<file path="config.mk">
export PLATFORM = ihp-sg13g2
export DESIGN_NAME = uart_receiver_flat
export DESIGN_NICKNAME = d
export VERILOG_FILES = /design/src/rtl/uart_receiver_if.sv /design/src/rtl/uart_receiver.sv /design/src/flat_wrapper.sv
export SDC_FILE = /design/constraint.sdc
export NUM_CORES = 1
export LEC_CHECK = 0
export BUFFER_PORTS_ARGS = -buffer_cell sg13g2_buf_4
export CAP_MARGIN = 20
export CELL_PAD_IN_SITES_DETAIL_PLACEMENT = 1
export CELL_PAD_IN_SITES_GLOBAL_PLACEMENT = 2
export CORE_ASPECT_RATIO = 0.6
export CORE_MARGIN = 20
export CORE_UTILIZATION = 41
export DETAILED_ROUTE_END_ITERATION = 10
export PLACE_DENSITY = 0.82
export SLEW_MARGIN = 0
export SYNTH_ARGS = -nofsm -noshare
export SYNTH_HDL_FRONTEND = slang
export SYNTH_SLANG_ARGS = --single-unit
</file>
<file path="constraint.sdc">
create_clock -name Clock -period 1.35 [get_ports Clock]
set_clock_uncertainty 0.1 [all_clocks]
set_input_delay 0.27 -clock Clock [delete_from_list [all_inputs] [get_ports Clock]]
set_output_delay 0.27 -clock Clock [all_outputs]
set_load 0.03 [all_outputs]
</file>
<file path="src/rtl/uart_receiver_if.sv">
// Receive-byte handshake bundle between the UART receiver and its consumer.
// The receiver drives the byte and its valid flag, and the consumer answers
// with ready. A byte moves across when valid and ready are both 1 on a
// rising clock edge.
interface uart_receiver_if;
  logic [7:0] DataOut;
  logic       DataOutValid;
  logic       DataOutReady;

  modport master (
    output DataOut,
    output DataOutValid,
    input  DataOutReady
  );

  modport slave (
    input  DataOut,
    input  DataOutValid,
    output DataOutReady
  );
endinterface

</file>
<file path="src/rtl/uart_receiver.sv">
// 8N1 UART receive path.
// SIn goes through a two-flop synchronizer. A five-state FSM then samples the
// start bit at mid-bit, takes the eight data bits LSB first, and checks the
// stop bit. A finished frame is handed to a single-entry output buffer one
// cycle after the stop-bit sample. That hand-off cycle is also where a
// framing error shows up as a one-cycle pulse.
module uart_receiver #(
  parameter int ClockFreq = 50_000_000,
  parameter int BaudRate  = 115_200
) (
  input  logic            Clock,
  input  logic            Reset,
  input  logic            SIn,
  uart_receiver_if.master rx,
  output logic            FramingError,
  output logic            Overrun
);

  localparam int SymbolEdgeTime = ClockFreq / BaudRate;
  localparam int SampleTime     = SymbolEdgeTime / 2;
  localparam int CNT_W          = (SymbolEdgeTime > 1) ? $clog2(SymbolEdgeTime) : 1;

  localparam logic [CNT_W-1:0] SAMPLE_LAST = CNT_W'(SampleTime - 1);
  localparam logic [CNT_W-1:0] SYMBOL_LAST = CNT_W'(SymbolEdgeTime - 1);

  typedef enum logic [2:0] {
    S_IDLE,
    S_START,
    S_DATA,
    S_STOP,
    S_BREAK
  } state_t;

  // Synchronizer flops, both idling high like the line itself
  logic             r_sync_p0;
  logic             r_sync_p1;
  logic             w_rx_s;

  // Frame FSM state
  state_t           r_state;
  state_t           w_state_nxt;
  logic [CNT_W-1:0] r_cnt;
  logic [CNT_W-1:0] w_cnt_nxt;
  logic [2:0]       r_idx;
  logic [2:0]       w_idx_nxt;
  logic [7:0]       r_shift;
  logic [7:0]       w_shift_nxt;
  logic             w_frame_ok;
  logic             w_frame_bad;

  // Stop-bit verdict, delayed one cycle before it reaches the buffer
  logic             r_vld_p1;
  logic             r_bad_p1;

  // Output buffer and status flags
  logic [7:0]       r_data;
  logic             r_valid;
  logic             r_ovr;
  logic             r_ferr;
  logic             w_pop;

  assign w_rx_s           = r_sync_p1;
  assign w_pop            = r_valid & rx.DataOutReady;
  assign rx.DataOut       = r_data;
  assign rx.DataOutValid  = r_valid;
  assign FramingError     = r_ferr;
  assign Overrun          = r_ovr;

  // --- stage p0/p1: bring the asynchronous serial line into the clock domain
  always_ff @(posedge Clock or posedge Reset) begin
    if (Reset) begin
      r_sync_p0 <= 1'b1;
      r_sync_p1 <= 1'b1;
    end else begin
      r_sync_p0 <= SIn;
      r_sync_p1 <= r_sync_p0;
    end
  end

  // Frame FSM registers: state, bit-time counter, bit index, shift register
  always_ff @(posedge Clock or posedge Reset) begin
    if (Reset) begin
      r_state <= S_IDLE;
      r_cnt   <= '0;
      r_idx   <= '0;
      r_shift <= '0;
    end else begin
      r_state <= w_state_nxt;
      r_cnt   <= w_cnt_nxt;
      r_idx   <= w_idx_nxt;
      r_shift <= w_shift_nxt;
    end
  end

  // Frame FSM next state: mid-bit sampling of start, data and stop bits
  always_comb begin
    w_state_nxt = r_state;
    w_cnt_nxt   = r_cnt;
    w_idx_nxt   = r_idx;
    w_shift_nxt = r_shift;
    w_frame_ok  = 1'b0;
    w_frame_bad = 1'b0;

    unique case (r_state)
      S_IDLE: begin
        if (!w_rx_s) begin
          w_state_nxt = S_START;
          w_cnt_nxt   = '0;
        end
      end

      S_START: begin
        // Half a bit in, we are at the middle of the start bit. A line that
        // is already high again is treated as noise.
        if (r_cnt == SAMPLE_LAST) begin
          w_cnt_nxt = '0;
          w_idx_nxt = '0;
          if (w_rx_s) begin
            w_state_nxt = S_IDLE;
          end else begin
            w_state_nxt = S_DATA;
          end
        end else begin
          w_cnt_nxt = r_cnt + 1'b1;
        end
      end

      S_DATA: begin
        // From here on, every full bit time lands at the middle of the next bit
        if (r_cnt == SYMBOL_LAST) begin
          w_cnt_nxt          = '0;
          w_shift_nxt[r_idx] = w_rx_s;
          if (r_idx == 3'd7) begin
            w_state_nxt = S_STOP;
          end else begin
            w_idx_nxt = r_idx + 3'd1;
          end
        end else begin
          w_cnt_nxt = r_cnt + 1'b1;
        end
      end

      S_STOP: begin
        // Go back to IDLE right at mid-stop so the next start bit is never missed
        if (r_cnt == SYMBOL_LAST) begin
          w_cnt_nxt = '0;
          if (w_rx_s) begin
            w_frame_ok  = 1'b1;
            w_state_nxt = S_IDLE;
          end else begin
            w_frame_bad = 1'b1;
            w_state_nxt = S_BREAK;
          end
        end else begin
          w_cnt_nxt = r_cnt + 1'b1;
        end
      end

      S_BREAK: begin
        // A line held low must go back to idle-high before a new frame can start
        if (w_rx_s) begin
          w_state_nxt = S_IDLE;
        end
      end

      default: begin
        w_state_nxt = S_IDLE;
        w_cnt_nxt   = '0;
        w_idx_nxt   = '0;
      end
    endcase
  end

  // --- stage p1: register the stop-bit verdict before the buffer acts on it
  always_ff @(posedge Clock or posedge Reset) begin
    if (Reset) begin
      r_vld_p1 <= 1'b0;
      r_bad_p1 <= 1'b0;
    end else begin
      r_vld_p1 <= w_frame_ok;
      r_bad_p1 <= w_frame_bad;
    end
  end

  // Single-entry output buffer with sticky overrun and one-cycle framing pulse.
  // r_shift is still intact here because the FSM cannot be back in DATA yet.
  always_ff @(posedge Clock or posedge Reset) begin
    if (Reset) begin
      r_data  <= 8'h00;
      r_valid <= 1'b0;
      r_ovr   <= 1'b0;
      r_ferr  <= 1'b0;
    end else begin
      r_ferr <= r_bad_p1;

      if (r_vld_p1 && (!r_valid || w_pop)) begin
        r_data  <= r_shift;
        r_valid <= 1'b1;
      end else if (w_pop) begin
        r_valid <= 1'b0;
      end

      if (r_vld_p1 && r_valid && !w_pop) begin
        r_ovr <= 1'b1;
      end else if (w_pop) begin
        r_ovr <= 1'b0;
      end
    end
  end

endmodule

</file>
<file path="src/flat_wrapper.sv">
// flat-port wrapper written by rule: the top's interface ports become plain ports
module uart_receiver_flat 
#(
  parameter int ClockFreq = 50_000_000,
  parameter int BaudRate  = 115_200
)
  (Clock, Reset, SIn, FramingError, Overrun, rx_DataOut, rx_DataOutValid, rx_DataOutReady);
  uart_receiver_if rx_i ();
  input  logic Clock;
  input  logic Reset;
  input  logic SIn;
  output logic FramingError;
  output logic Overrun;
  output wire logic [$bits(rx_i.DataOut)-1:0] rx_DataOut;
  output wire logic [$bits(rx_i.DataOutValid)-1:0] rx_DataOutValid;
  input wire logic [$bits(rx_i.DataOutReady)-1:0] rx_DataOutReady;
  assign rx_DataOut = rx_i.DataOut;
  assign rx_DataOutValid = rx_i.DataOutValid;
  assign rx_i.DataOutReady = rx_DataOutReady;
  uart_receiver #(.ClockFreq(ClockFreq), .BaudRate(BaudRate)) u_core (.Clock(Clock), .Reset(Reset), .SIn(SIn), .rx(rx_i), .FramingError(FramingError), .Overrun(Overrun));
endmodule
</file>
==> impl_metrics.yaml, run 1 <==
drt:
  detail_route.iter0.violations: 92
  routed_wirelength_um: 6156
  drt-vias-per-instance: 6.055
  via_count: 1423
  first_pass_iters: 4
  wl_per_cell_um: 26.20
  remaining_drc_errors: 0
  drtAntennaViolNets: 0
floorplanning:
  fp.dieW_um: 155.2
  num_rows: 17
  core-area_um2: 7372
  tapcell.inserted: 0
  fp.dieArea_um2: 16930
  ioPinCount: 15
  start_util_pct: 44.25
  die-height_um: 109.1
sta:
  number_of_max_fanout_violations_in_the_final_report: 0
  number_of_hold_slack_violations_in_the_final_timing_report: 0
  maxClockFrequency_ghz: 0.7764
  worst_path_setup_slack_after_routing_ns: 0.06195
  setup_total_negative_slack_ns: 0
  setup_violations: 0
  period_share_pct: 95.41
  max_slew_margin_pct: 90.21
  period_minus_slack_ns: 1.288
  worst-slew-pin-transition_ns: 0.2456
  number_of_pins_with_negative_max_slew_slack_in_the_final_report: 0
global_route:
  grt_first_pass_wirelength_um: 9799
  groute.layer.metal4.usage_pct: 0
  initial_antenna_violation_count: 0
  overflow: 0
  grtUsageTotal_pct: 5.172
  grt.busiest_layer: "Metal2"
  vias_in_the_first_global_route: 1574
  global_route.usage.metal2_pct: 11.35
  grt_max_degree: 9
  globalRoutemetal3Util_pct: 9.511
placement:
  placement.cell_area_um2: 3669
  detailedPlacementHpwl_um: 4726
  routabilityCongestion: 0.4804
  place_ws_ns: -0.002659
  io_buffers: 14
yosys:
  synth_area_um2: 3262
  yosysWarningCount: 1
  cell_count_after_synthesis: 170
  syn_avg_cell_area_um2: 19.19
  post_synth_num_cell_types: 27
  syn_nets: 174
  synth-seq-cells: 38
  ys_seq_area_share_pct: 57.06
setup_path:
  crit_path_max_incr_delay_ns: 0.21
  critPathSlowestCell: "dfrbpq_1"
  critical_path.cell_chain: "nor2b_1 -> and3_1 -> nand4_1 -> buf_1 -> nor3_1 -> mux2_1"
  path_max_fanout: 3
  wp_data_required_ns: 1.36
  worstPathArrival_ns: 1.30
  worst_setup_path_category: "flip-flop to flip-flop"
  critical_path.startpoint_type: "flip-flop"
  timing.critical_path.to_type: "flip-flop"
clock_network:
  clkSinkCount: 38
  cts_tree: "done"
  cts_root_buf: "buf_4"
  ctsHtreeMaxLevel: 3
  postCtsHoldBufs: 0
  cts_made_buffers: 9
  ctsLongestPathBuffers: 2
  cts.clk_slew.worst_paths_ns: 0.04
  clk_latency_ns: 0.23
power:
  p_leak_nw: 216.2
  p_int_mw: 2.006
  pwr-share-comb_pct: 14.2
  ir_worst_vdd_v: 0.004827
  clock_power_share_pct: 20.1
  p_switching_uw: 504.7
  power.density_cell_area_nw_per_um2: 645.1
  p_seq_share_pct: 65.7
  switching_share_pct: 20.10
outcome:
  run_status: "finished clean"
cells_and_area:
  regArea_um2: 1863
  n_antenna_cell: 0
  post_route_cells_drive_above_1_share_pct: 15.32
  finalInstanceArea_um2: 3892
  final_net_count: 239
  final_core_utilization_pct: 52.79
  final.fill_count: 479
  areaGrowthSynthToFinish_pct: 19.30
  multiInputGateArea_um2: 1301
hold_path:
  worst_hold_path_type: "input pin to flip-flop"
run:
  timing.max_cap.violations: 0
cell usage after synthesis:
library cell | number | area (µm²)
or2_1 | 1 | 9.072
nand2b_1 | 6 | 54.43
o21ai_1 | 7 | 63.50
nor2b_1 | 7 | 63.50
a221oi_1 | 3 | 43.55
dfrbpq_1 | 38 | 1862
buf_16 | 1 | 45.36
nand2_1 | 14 | 101.6
and2_1 | 4 | 36.29
nand4_1 | 7 | 76.20
mux2_1 | 16 | 290.3
xnor2_1 | 3 | 43.55
nand2b_2 | 2 | 29.03
or4_1 | 1 | 14.52
buf_2 | 1 | 9.072
nor2_1 | 17 | 123.4
a21oi_1 | 8 | 72.58
and3_1 | 2 | 25.40
nor4_2 | 1 | 21.77
nor3_1 | 4 | 36.29
nand3_1 | 7 | 63.50
xor2_1 | 4 | 58.06
and2_2 | 1 | 10.89
nor2_2 | 1 | 10.89
inv_1 | 10 | 54.43
nor4_1 | 2 | 21.77
a22oi_1 | 2 | 21.70
flip-flops by register name, indices dropped and copies added, names as in the netlist, 3 cells and up:
name,cells
u_core.rx.DataOut,8
u_core.r_cnt,9
u_core.r_idx,3
u_core.r_state,3
u_core.r_shift,8
per-stage QoR:
stage	cells	hold slack (ns)	total power [mW]
CTS	226	0.05596	2.509
finish	235	0.06267	2.511
global route	235	0.04143	2.604
detailed placement	215	0.08477	2.006
global placement	215	0.08515	1.998
floorplan	170	0.08358	1.869
metal layers:
metal   up-vias  part of all wire, %  wire (µm)
Metal1      750                    -          -
Metal2      658                   49       3000
Metal3       15                   50       3076
Metal4        0                  1.3         80
Metal5        -                    0          0
layout by cell type, fill, tap and decap left out, types with 3 or more instances in the layout:
cell type / count
buf_1: 37
dfrbpq_1: 37
buf_4: 23
nor2_1: 16
mux2_1: 16
nand2_1: 14
inv_1: 12
nor2b_1: 7
nand4_1: 7
a21oi_1: 7
o21ai_1: 7
nand3_1: 7
nand2b_1: 6
and2_1: 4
nor3_1: 4
xor2_1: 4
buf_2: 4
a221oi_1: 3
xnor2_1: 3
kinds of logic (layout without fill, tap and decap cells):
kind of cell | after synthesis | count (layout) | synth area share (%)
AO/OA/AOI/OAI | 20 | 20 | 6.171
multiplexers | 16 | 16 | 8.899
flip-flops | 38 | 38 | 57.06
XOR/XNOR | 7 | 7 | 3.115
buffers and inverters | 12 | 77 | 3.337
AND/OR/NAND/NOR | 77 | 77 | 21.41
power groups by stage:
stage / combinational, mW / clock [mW] / sequential, mW
2_1_floorplan: 0.219 / 0 / 1.65
3_3_place_gp: 0.337 / 0 / 1.66
3_5_place_dp: 0.341 / 0 / 1.66
4_1_cts: 0.350 / 0.514 / 1.65
5_1_grt: 0.398 / 0.552 / 1.65
6_report: 0.357 / 0.504 / 1.65
cell type report:
| cell class | instances | area share, % |
|---|---|---|
| Sequential cell | 38 | 47.88 |
| Multi-Input combinational cell | 120 | 33.43 |
| Inverter | 10 | 1.399 |
| Clock buffer | 9 | 3.357 |
| Clock inverter | 2 | 0.2797 |
| Timing Repair Buffer | 56 | 13.66 |
critical path, delay by kind of cell (launching register included):
kind / cells / cell delay [ns]
AND/OR/NAND/NOR: 4 / 0.57
flip-flops: 1 / 0.21
multiplexers: 1 / 0.19
buffers and inverters: 1 / 0.12
timing repair:
action | CTS | global route
resized for setup | 1 | 4
setup buffers | 0 | 9
endpoints found under the setup margin | 1 | 6
pin swaps | 0 | 4
worst paths after layout:
| path | from | to | slack (ns) | cells after the start |
|---|---|---|---|---|
| setup / recovery | u_core.r_cnt[0]$_DFFE_PP0P_ | u_core.r_shift[5]$_DFFE_PP0P_ | 0.06 | 6 |
| hold / removal | SIn | u_core.r_sync_p0$_DFF_PP1_ | 0.06 | 2 |
| setup reg to reg | u_core.r_cnt[0]$_DFFE_PP0P_ | u_core.r_shift[5]$_DFFE_PP0P_ | 0.06 | 6 |
| hold reg to reg | u_core.r_sync_p0$_DFF_PP1_ | u_core.r_sync_p1$_DFF_PP1_ | 0.10 | 0 |
| max in group asynchronous | Reset | u_core.rx.DataOutValid$_DFFE_PP0P_ | 0.60 | 4 |
| min in group asynchronous | Reset | u_core.r_shift[0]$_DFFE_PP0P_ | 0.27 | 3 |
No activity file was read; power rests on OpenSTA's default activity.
==> run 2, diff against run 1 <==
--- a/config.mk
+++ b/config.mk
@@ -5,14 +5,14 @@
 export SDC_FILE = /design/constraint.sdc
 export NUM_CORES = 1
 export LEC_CHECK = 0
-export BUFFER_PORTS_ARGS = -buffer_cell sg13g2_buf_4
 export CAP_MARGIN = 20
 export CELL_PAD_IN_SITES_DETAIL_PLACEMENT = 1
 export CELL_PAD_IN_SITES_GLOBAL_PLACEMENT = 2
 export CORE_ASPECT_RATIO = 0.6
 export CORE_MARGIN = 20
-export CORE_UTILIZATION = 41
+export CORE_UTILIZATION = 43
 export DETAILED_ROUTE_END_ITERATION = 10
+export DONT_BUFFER_PORTS = 1
 export PLACE_DENSITY = 0.82
 export SLEW_MARGIN = 0
 export SYNTH_ARGS = -nofsm -noshare
==> run 2 against run 1 <==
Effect of this change: sequential share of layout area up 2.9 points; cell area down 5.7%; count of clock-buffer cells in the layout did not move; critical path depth did not move; global-route usage rose by 0.31 points; cell count decreased by 8.5%; register-to-register slack barely moved; non-clock buffer count decreased by 20; hold slack lost 0.038 ns; via count is 4.1% lower; setup slack got worse by 0.0098 ns; largest cell class unchanged.
==> impl_metrics.yaml, run 2 (synthesis results as in run 1) <==
drt:
  routed_wirelength_um: 6184
  remaining_drc_errors: 0
  drtAntennaViolNets: 0
  first_pass_iters: 4
  drt-vias-per-instance: 6.344
  wl_per_cell_um: 28.76
  via_count: 1364
  detail_route.iter0.violations: 41
clock_network:
  cts_made_buffers: 9
  cts_root_buf: "buf_4"
  clkSinkCount: 38
  cts.clk_slew.worst_paths_ns: 0.04
  cts_tree: "done"
  ctsLongestPathBuffers: 2
  ctsHtreeMaxLevel: 3
  clk_latency_ns: 0.23
power:
  p_leak_nw: 217.3
  power.density_cell_area_nw_per_um2: 687.7
  post-layout-total-power_mw: 2.524
  ir_worst_vdd_v: 0.005608
sta:
  worst_path_setup_slack_after_routing_ns: 0.05211
  final.hold.worst_slack_ns: 0.02508
  period_minus_slack_ns: 1.298
  number_of_pins_with_negative_max_slew_slack_in_the_final_report: 0
  setup_violations: 0
  max_slew_margin_pct: 90.28
  worst-slew-pin-transition_ns: 0.2438
  number_of_max_fanout_violations_in_the_final_report: 0
  number_of_hold_slack_violations_in_the_final_timing_report: 0
  maxClockFrequency_ghz: 0.7705
  period_share_pct: 96.14
cells_and_area:
  final_net_count: 219
  registers.top_by_ff_count: "u_core.r_cnt"
  post_route_cells_drive_above_1_share_pct: 13.49
  largest_register_ffs: 9
  areaGrowthSynthToFinish_pct: 12.51
  final.fill_count: 469
  final_common_cell: "dfrbpq_1"
  final_cell_mix: "dfrbpq_1 (37), buf_1 (29), nor2_1 (16), mux2_1 (16), nand2_1 (14)"
  n_antenna_cell: 0
setup_path:
  reg2regPathDepth: 6
  rrSetupSlack_ns: 0.05
  path_max_fanout: 7
  critical_path.startpoint_type: "flip-flop"
  worstPathArrival_ns: 1.29
  worst_r2r_startpoint: "u_core.r_state[0]$_DFFE_PP0P_"
  timing.critical_path.to_type: "flip-flop"
  rr_endpoint: "u_core.r_cnt[4]$_DFFE_PP0P_"
  critical_path.cell_chain: "nor2b_2 -> and2_1 -> a221oi_1 -> buf_2 -> or4_1 -> o21ai_1"
  crit_path_max_incr_delay_ns: 0.28
  critPathSlowestCell: "dfrbpq_1"
  wp_data_required_ns: 1.35
  worst_setup_path_category: "flip-flop to flip-flop"
placement:
  place_ws_ns: -0.01249
  io_buffers: 0
  detailedPlacementHpwl_um: 4780
  routabilityCongestion: 0.5057
hold_path:
  hold_start: "rx_DataOutReady"
  worst_hold_path.num_cells: 1
  whs_endpoint: "u_core.Overrun$_DFFE_PP0P_"
  worst_hold_path_type: "input pin to flip-flop"
global_route:
  grt_max_degree: 9
  grtUsageTotal_pct: 5.483
  vias_in_the_first_global_route: 1505
  overflow: 0
  initial_antenna_violation_count: 0
  grt_first_pass_wirelength_um: 9835
run:
  timing.max_cap.violations: 0
floorplanning:
  num_rows: 17
  fp.dieArea_um2: 16380
  fp.dieW_um: 152.4
  die-height_um: 107.5
  core-area_um2: 7187
  ioPinCount: 15
  tapcell.inserted: 0
  start_util_pct: 45.39
outcome:
  run_status: "finished clean"
run 2: worst max-delay path by stage:
| stage | start | end | slack (ns) | cells past startpoint |
|---|---|---|---|---|
| 2_1_floorplan | Reset | u_core.FramingError$_DFF_PP0_ | 0.11 | 1 |
| 3_3_place_gp | u_core.r_cnt[0]$_DFFE_PP0P_ | u_core.r_cnt[4]$_DFFE_PP0P_ | -0.04 | 6 |
| 3_5_place_dp | u_core.r_cnt[0]$_DFFE_PP0P_ | u_core.r_cnt[4]$_DFFE_PP0P_ | -0.01 | 6 |
| 4_1_cts | u_core.r_cnt[0]$_DFFE_PP0P_ | u_core.r_idx[1]$_DFFE_PP0P_ | 0.02 | 6 |
| 5_1_grt | u_core.r_cnt[6]$_DFFE_PP0P_ | u_core.r_state[2]$_DFFE_PP0P_ | -0.03 | 7 |
| 6_report | u_core.r_state[0]$_DFFE_PP0P_ | u_core.r_cnt[4]$_DFFE_PP0P_ | 0.05 | 6 |
run 2: layout make-up:
type	count	area, µm²	area share, %
Clock buffer	9	130.6	3.559
Clock inverter	2	10.89	0.2966
Inverter	10	56.25	1.532
Multi-Input combinational cell	120	1317	35.89
Sequential cell	38	1863	50.77
Timing Repair Buffer	36	292.1	7.958
run 2: worst max-delay path, delay by kind of cell (launching register included):
family / cells / cell delay [ns]
AOI/OAI and AO/OA: 2 / 0.16
and+or+nand+nor: 3 / 0.51
DFF: 1 / 0.28
buffers and inverters: 1 / 0.12
run 2: timing repair:
action	CTS	global route
pin swaps	1	5
resized for setup	1	11
setup buffers	2	3
setup endpoints to repair	4	19
endpoints found under the hold margin	1	0
hold buffers	1	0
run 2: per-stage QoR:
step,util [%],setup TNS [ns],std cells,area (µm²)
5_1_grt,51.07,-0.06888,215,3671
6_report,51.07,0,215,3671
4_1_cts,50.16,0,212,3605
2_1_floorplan,-,0,170,3262
3_3_place_gp,47.66,-0.04352,198,3426
3_5_place_dp,47.66,-0.01249,198,3426
run 2: report_power, final:
part	switching, mW	internal (mW)
logic	0.211	0.158
registers	0.0426	1.60
clock network	0.261	0.249
total	0.515	2.01
run 2: routing by layer:
| metal | routed length [µm] | up-vias | global-route usage, % |
|---|---|---|---|
| Metal2 | 3194 | 634 | 13.22 |
| Metal1 | - | 715 | - |
| Metal4 | 64 | 0 | 0 |
| Metal5 | 0 | - | 0 |
| Metal3 | 2926 | 15 | 9.289 |
==> run 3, diff against run 2 <==
--- a/config.mk
+++ b/config.mk
@@ -10,10 +10,10 @@
 export CELL_PAD_IN_SITES_GLOBAL_PLACEMENT = 2
 export CORE_ASPECT_RATIO = 0.6
 export CORE_MARGIN = 20
-export CORE_UTILIZATION = 43
+export CORE_UTILIZATION = 30
 export DETAILED_ROUTE_END_ITERATION = 10
 export DONT_BUFFER_PORTS = 1
-export PLACE_DENSITY = 0.82
+export PLACE_DENSITY = 0.61
 export SLEW_MARGIN = 0
 export SYNTH_ARGS = -nofsm -noshare
 export SYNTH_HDL_FRONTEND = slang
==> run 3 against run 2 <==
Effect of this change: sequential power about the same; via count up 4.0%; global-route usage down 1.1 points; sequential share of layout area down 0.94 points; utilization down 14 points; flip-flop and latch count unchanged; count of clock-buffer cells in the layout unchanged; total power up 0.72%; register-to-register slack better by 0.02 ns; clock power about the same; critical endpoint is now u_core.r_idx[1]$_DFFE_PP0P_; largest power group unchanged.
==> impl_metrics.yaml, run 3 (synthesis results as in run 1) <==
sta:
  number_of_pins_with_negative_max_slew_slack_in_the_final_report: 0
  final.hold.worst_slack_ns: 0.02183
  max_slew_margin_pct: 86.86
  setup_violations: 0
  worst-slew-pin-transition_ns: 0.3294
  period_minus_slack_ns: 1.280
  worst_path_setup_slack_after_routing_ns: 0.07042
  number_of_max_fanout_violations_in_the_final_report: 0
  setup_total_negative_slack_ns: 0
  period_share_pct: 94.78
  number_of_hold_slack_violations_in_the_final_timing_report: 0
  maxClockFrequency_ghz: 0.7815
cells_and_area:
  post_route_cells_drive_above_1_share_pct: 14.73
  largest_register_ffs: 9
  n_antenna_cell: 0
  final_common_cell: "dfrbpq_1"
  final.fill_count: 720
  final_cell_mix: "dfrbpq_1 (36), buf_1 (32), nor2_1 (17), mux2_1 (16), nand2_1 (14)"
  final_net_count: 228
  areaGrowthSynthToFinish_pct: 14.74
  finalInstanceArea_um2: 3743
  multiInputGateArea_um2: 1303
  final-instance-count-excl-fill: 224
  regArea_um2: 1865
  registers.top_by_ff_count: "u_core.r_cnt"
  final_core_utilization_pct: 36.84
setup_path:
  path_max_fanout: 3
  worst_r2r_startpoint: "u_core.r_cnt[6]$_DFFE_PP0P_"
  reg2regPathDepth: 8
  timing.critical_path.to_type: "flip-flop"
  rr_endpoint: "u_core.r_idx[1]$_DFFE_PP0P_"
  critical_path.startpoint_type: "flip-flop"
  worstPathArrival_ns: 1.27
  rrSetupSlack_ns: 0.07
  worst_setup_path_category: "flip-flop to flip-flop"
  wp_data_required_ns: 1.34
clock_network:
  cts_tree: "done"
  clk_latency_ns: 0.23
  clkSinkCount: 38
  cts.clk_slew.worst_paths_ns: 0.04
  cts_made_buffers: 9
  ctsLongestPathBuffers: 2
  cts_root_buf: "buf_4"
  ctsHtreeMaxLevel: 3
global_route:
  initial_antenna_violation_count: 0
  vias_in_the_first_global_route: 1564
  grt_max_degree: 9
  grt_first_pass_wirelength_um: 10200
  grtUsageTotal_pct: 4.393
  overflow: 0
drt:
  routed_wirelength_um: 6457
  first_pass_iters: 4
  remaining_drc_errors: 0
  drt-vias-per-instance: 6.335
  drtAntennaViolNets: 0
  wl_per_cell_um: 28.83
  via_count: 1419
  detail_route.iter0.violations: 64
run:
  timing.max_cap.violations: 0
floorplanning:
  tapcell.inserted: 0
  core-area_um2: 10160
  fp.dieArea_um2: 21090
  die-height_um: 120.8
  num_rows: 20
  fp.dieW_um: 174.6
  start_util_pct: 32.11
  ioPinCount: 15
power:
  p_leak_nw: 395.7
  ir_worst_vdd_v: 0.003900
  power.density_cell_area_nw_per_um2: 679.3
  post-layout-total-power_mw: 2.543
hold_path:
  worst_hold_path.num_cells: 1
  worst_hold_path_type: "input pin to flip-flop"
  hold_start: "rx_DataOutReady"
  whs_endpoint: "u_core.Overrun$_DFFE_PP0P_"
placement:
  place_ws_ns: 0.04143
  routabilityCongestion: 0.4735
  detailedPlacementHpwl_um: 4953
  place.detailed.instances: 209
  io_buffers: 0
  placement.cell_area_um2: 3533
outcome:
  run_status: "finished clean"
-- run 3: how the worst max path moves through the flow --
stage / startpoint / to / slack (ns) / cells after the start
2_1_floorplan: Reset / u_core.FramingError$_DFF_PP0_ / 0.11 / 1
3_3_place_gp: u_core.r_cnt[0]$_DFFE_PP0P_ / u_core.r_cnt[7]$_DFFE_PP0P_ / 0.01 / 7
3_5_place_dp: u_core.r_cnt[0]$_DFFE_PP0P_ / u_core.r_cnt[4]$_DFFE_PP0P_ / 0.04 / 6
4_1_cts: u_core.r_cnt[0]$_DFFE_PP0P_ / u_core.r_cnt[4]$_DFFE_PP0P_ / 0.00009 / 6
5_1_grt: u_core.r_cnt[3]$_DFFE_PP0P_ / u_core.r_idx[1]$_DFFE_PP0P_ / -0.009 / 8
6_report: u_core.r_cnt[6]$_DFFE_PP0P_ / u_core.r_idx[1]$_DFFE_PP0P_ / 0.07 / 8
-- run 3: timing repair --
action | in CTS | in global routing
setup buffers | 0 | 3
endpoints found under the setup margin | 1 | 17
pin swaps | 2 | 6
resized for setup | 0 | 9
hold buffers | 1 | 0
hold endpoints to repair | 1 | 0
-- run 3: metal layers --
metal / GRT usage [%] / wire, µm / part of all wire [%] / up-vias
Metal2: 9.428 / 2878 / 45 / 676
Metal4: 0 / 90 / 1.4 / 0
Metal5: 0 / 0 / 0 / -
Metal3: 8.263 / 3488 / 54 / 19
Metal1: - / - / - / 724
-- run 3: critical path, stage by stage, from the launching register on --
cell,delay [ns]
dfrbpq_1,0.21
nor2b_1,0.11
nand4_1,0.12
buf_2,0.11
buf_2,0.09
o21ai_1,0.09
buf_2,0.11
nand3_1,0.09
a22oi_1,0.11
-- run 3: power by group --
group | internal [mW] | switching [mW] | total [mW]
Sequential | 1.60 | 0.0393 | 1.64
Clock | 0.249 | 0.263 | 0.512
Combinational | 0.162 | 0.225 | 0.387
Total | 2.01 | 0.528 | 2.54
-- run 3: cell type report --
cell class                      instances  area share [%]
Sequential cell                        38           49.83
Multi-Input combinational cell        120           34.80
Timing Repair Buffer                   45           10.08
Clock buffer                            9           3.490
Inverter                               10           1.503
Clock inverter                          2          0.2908
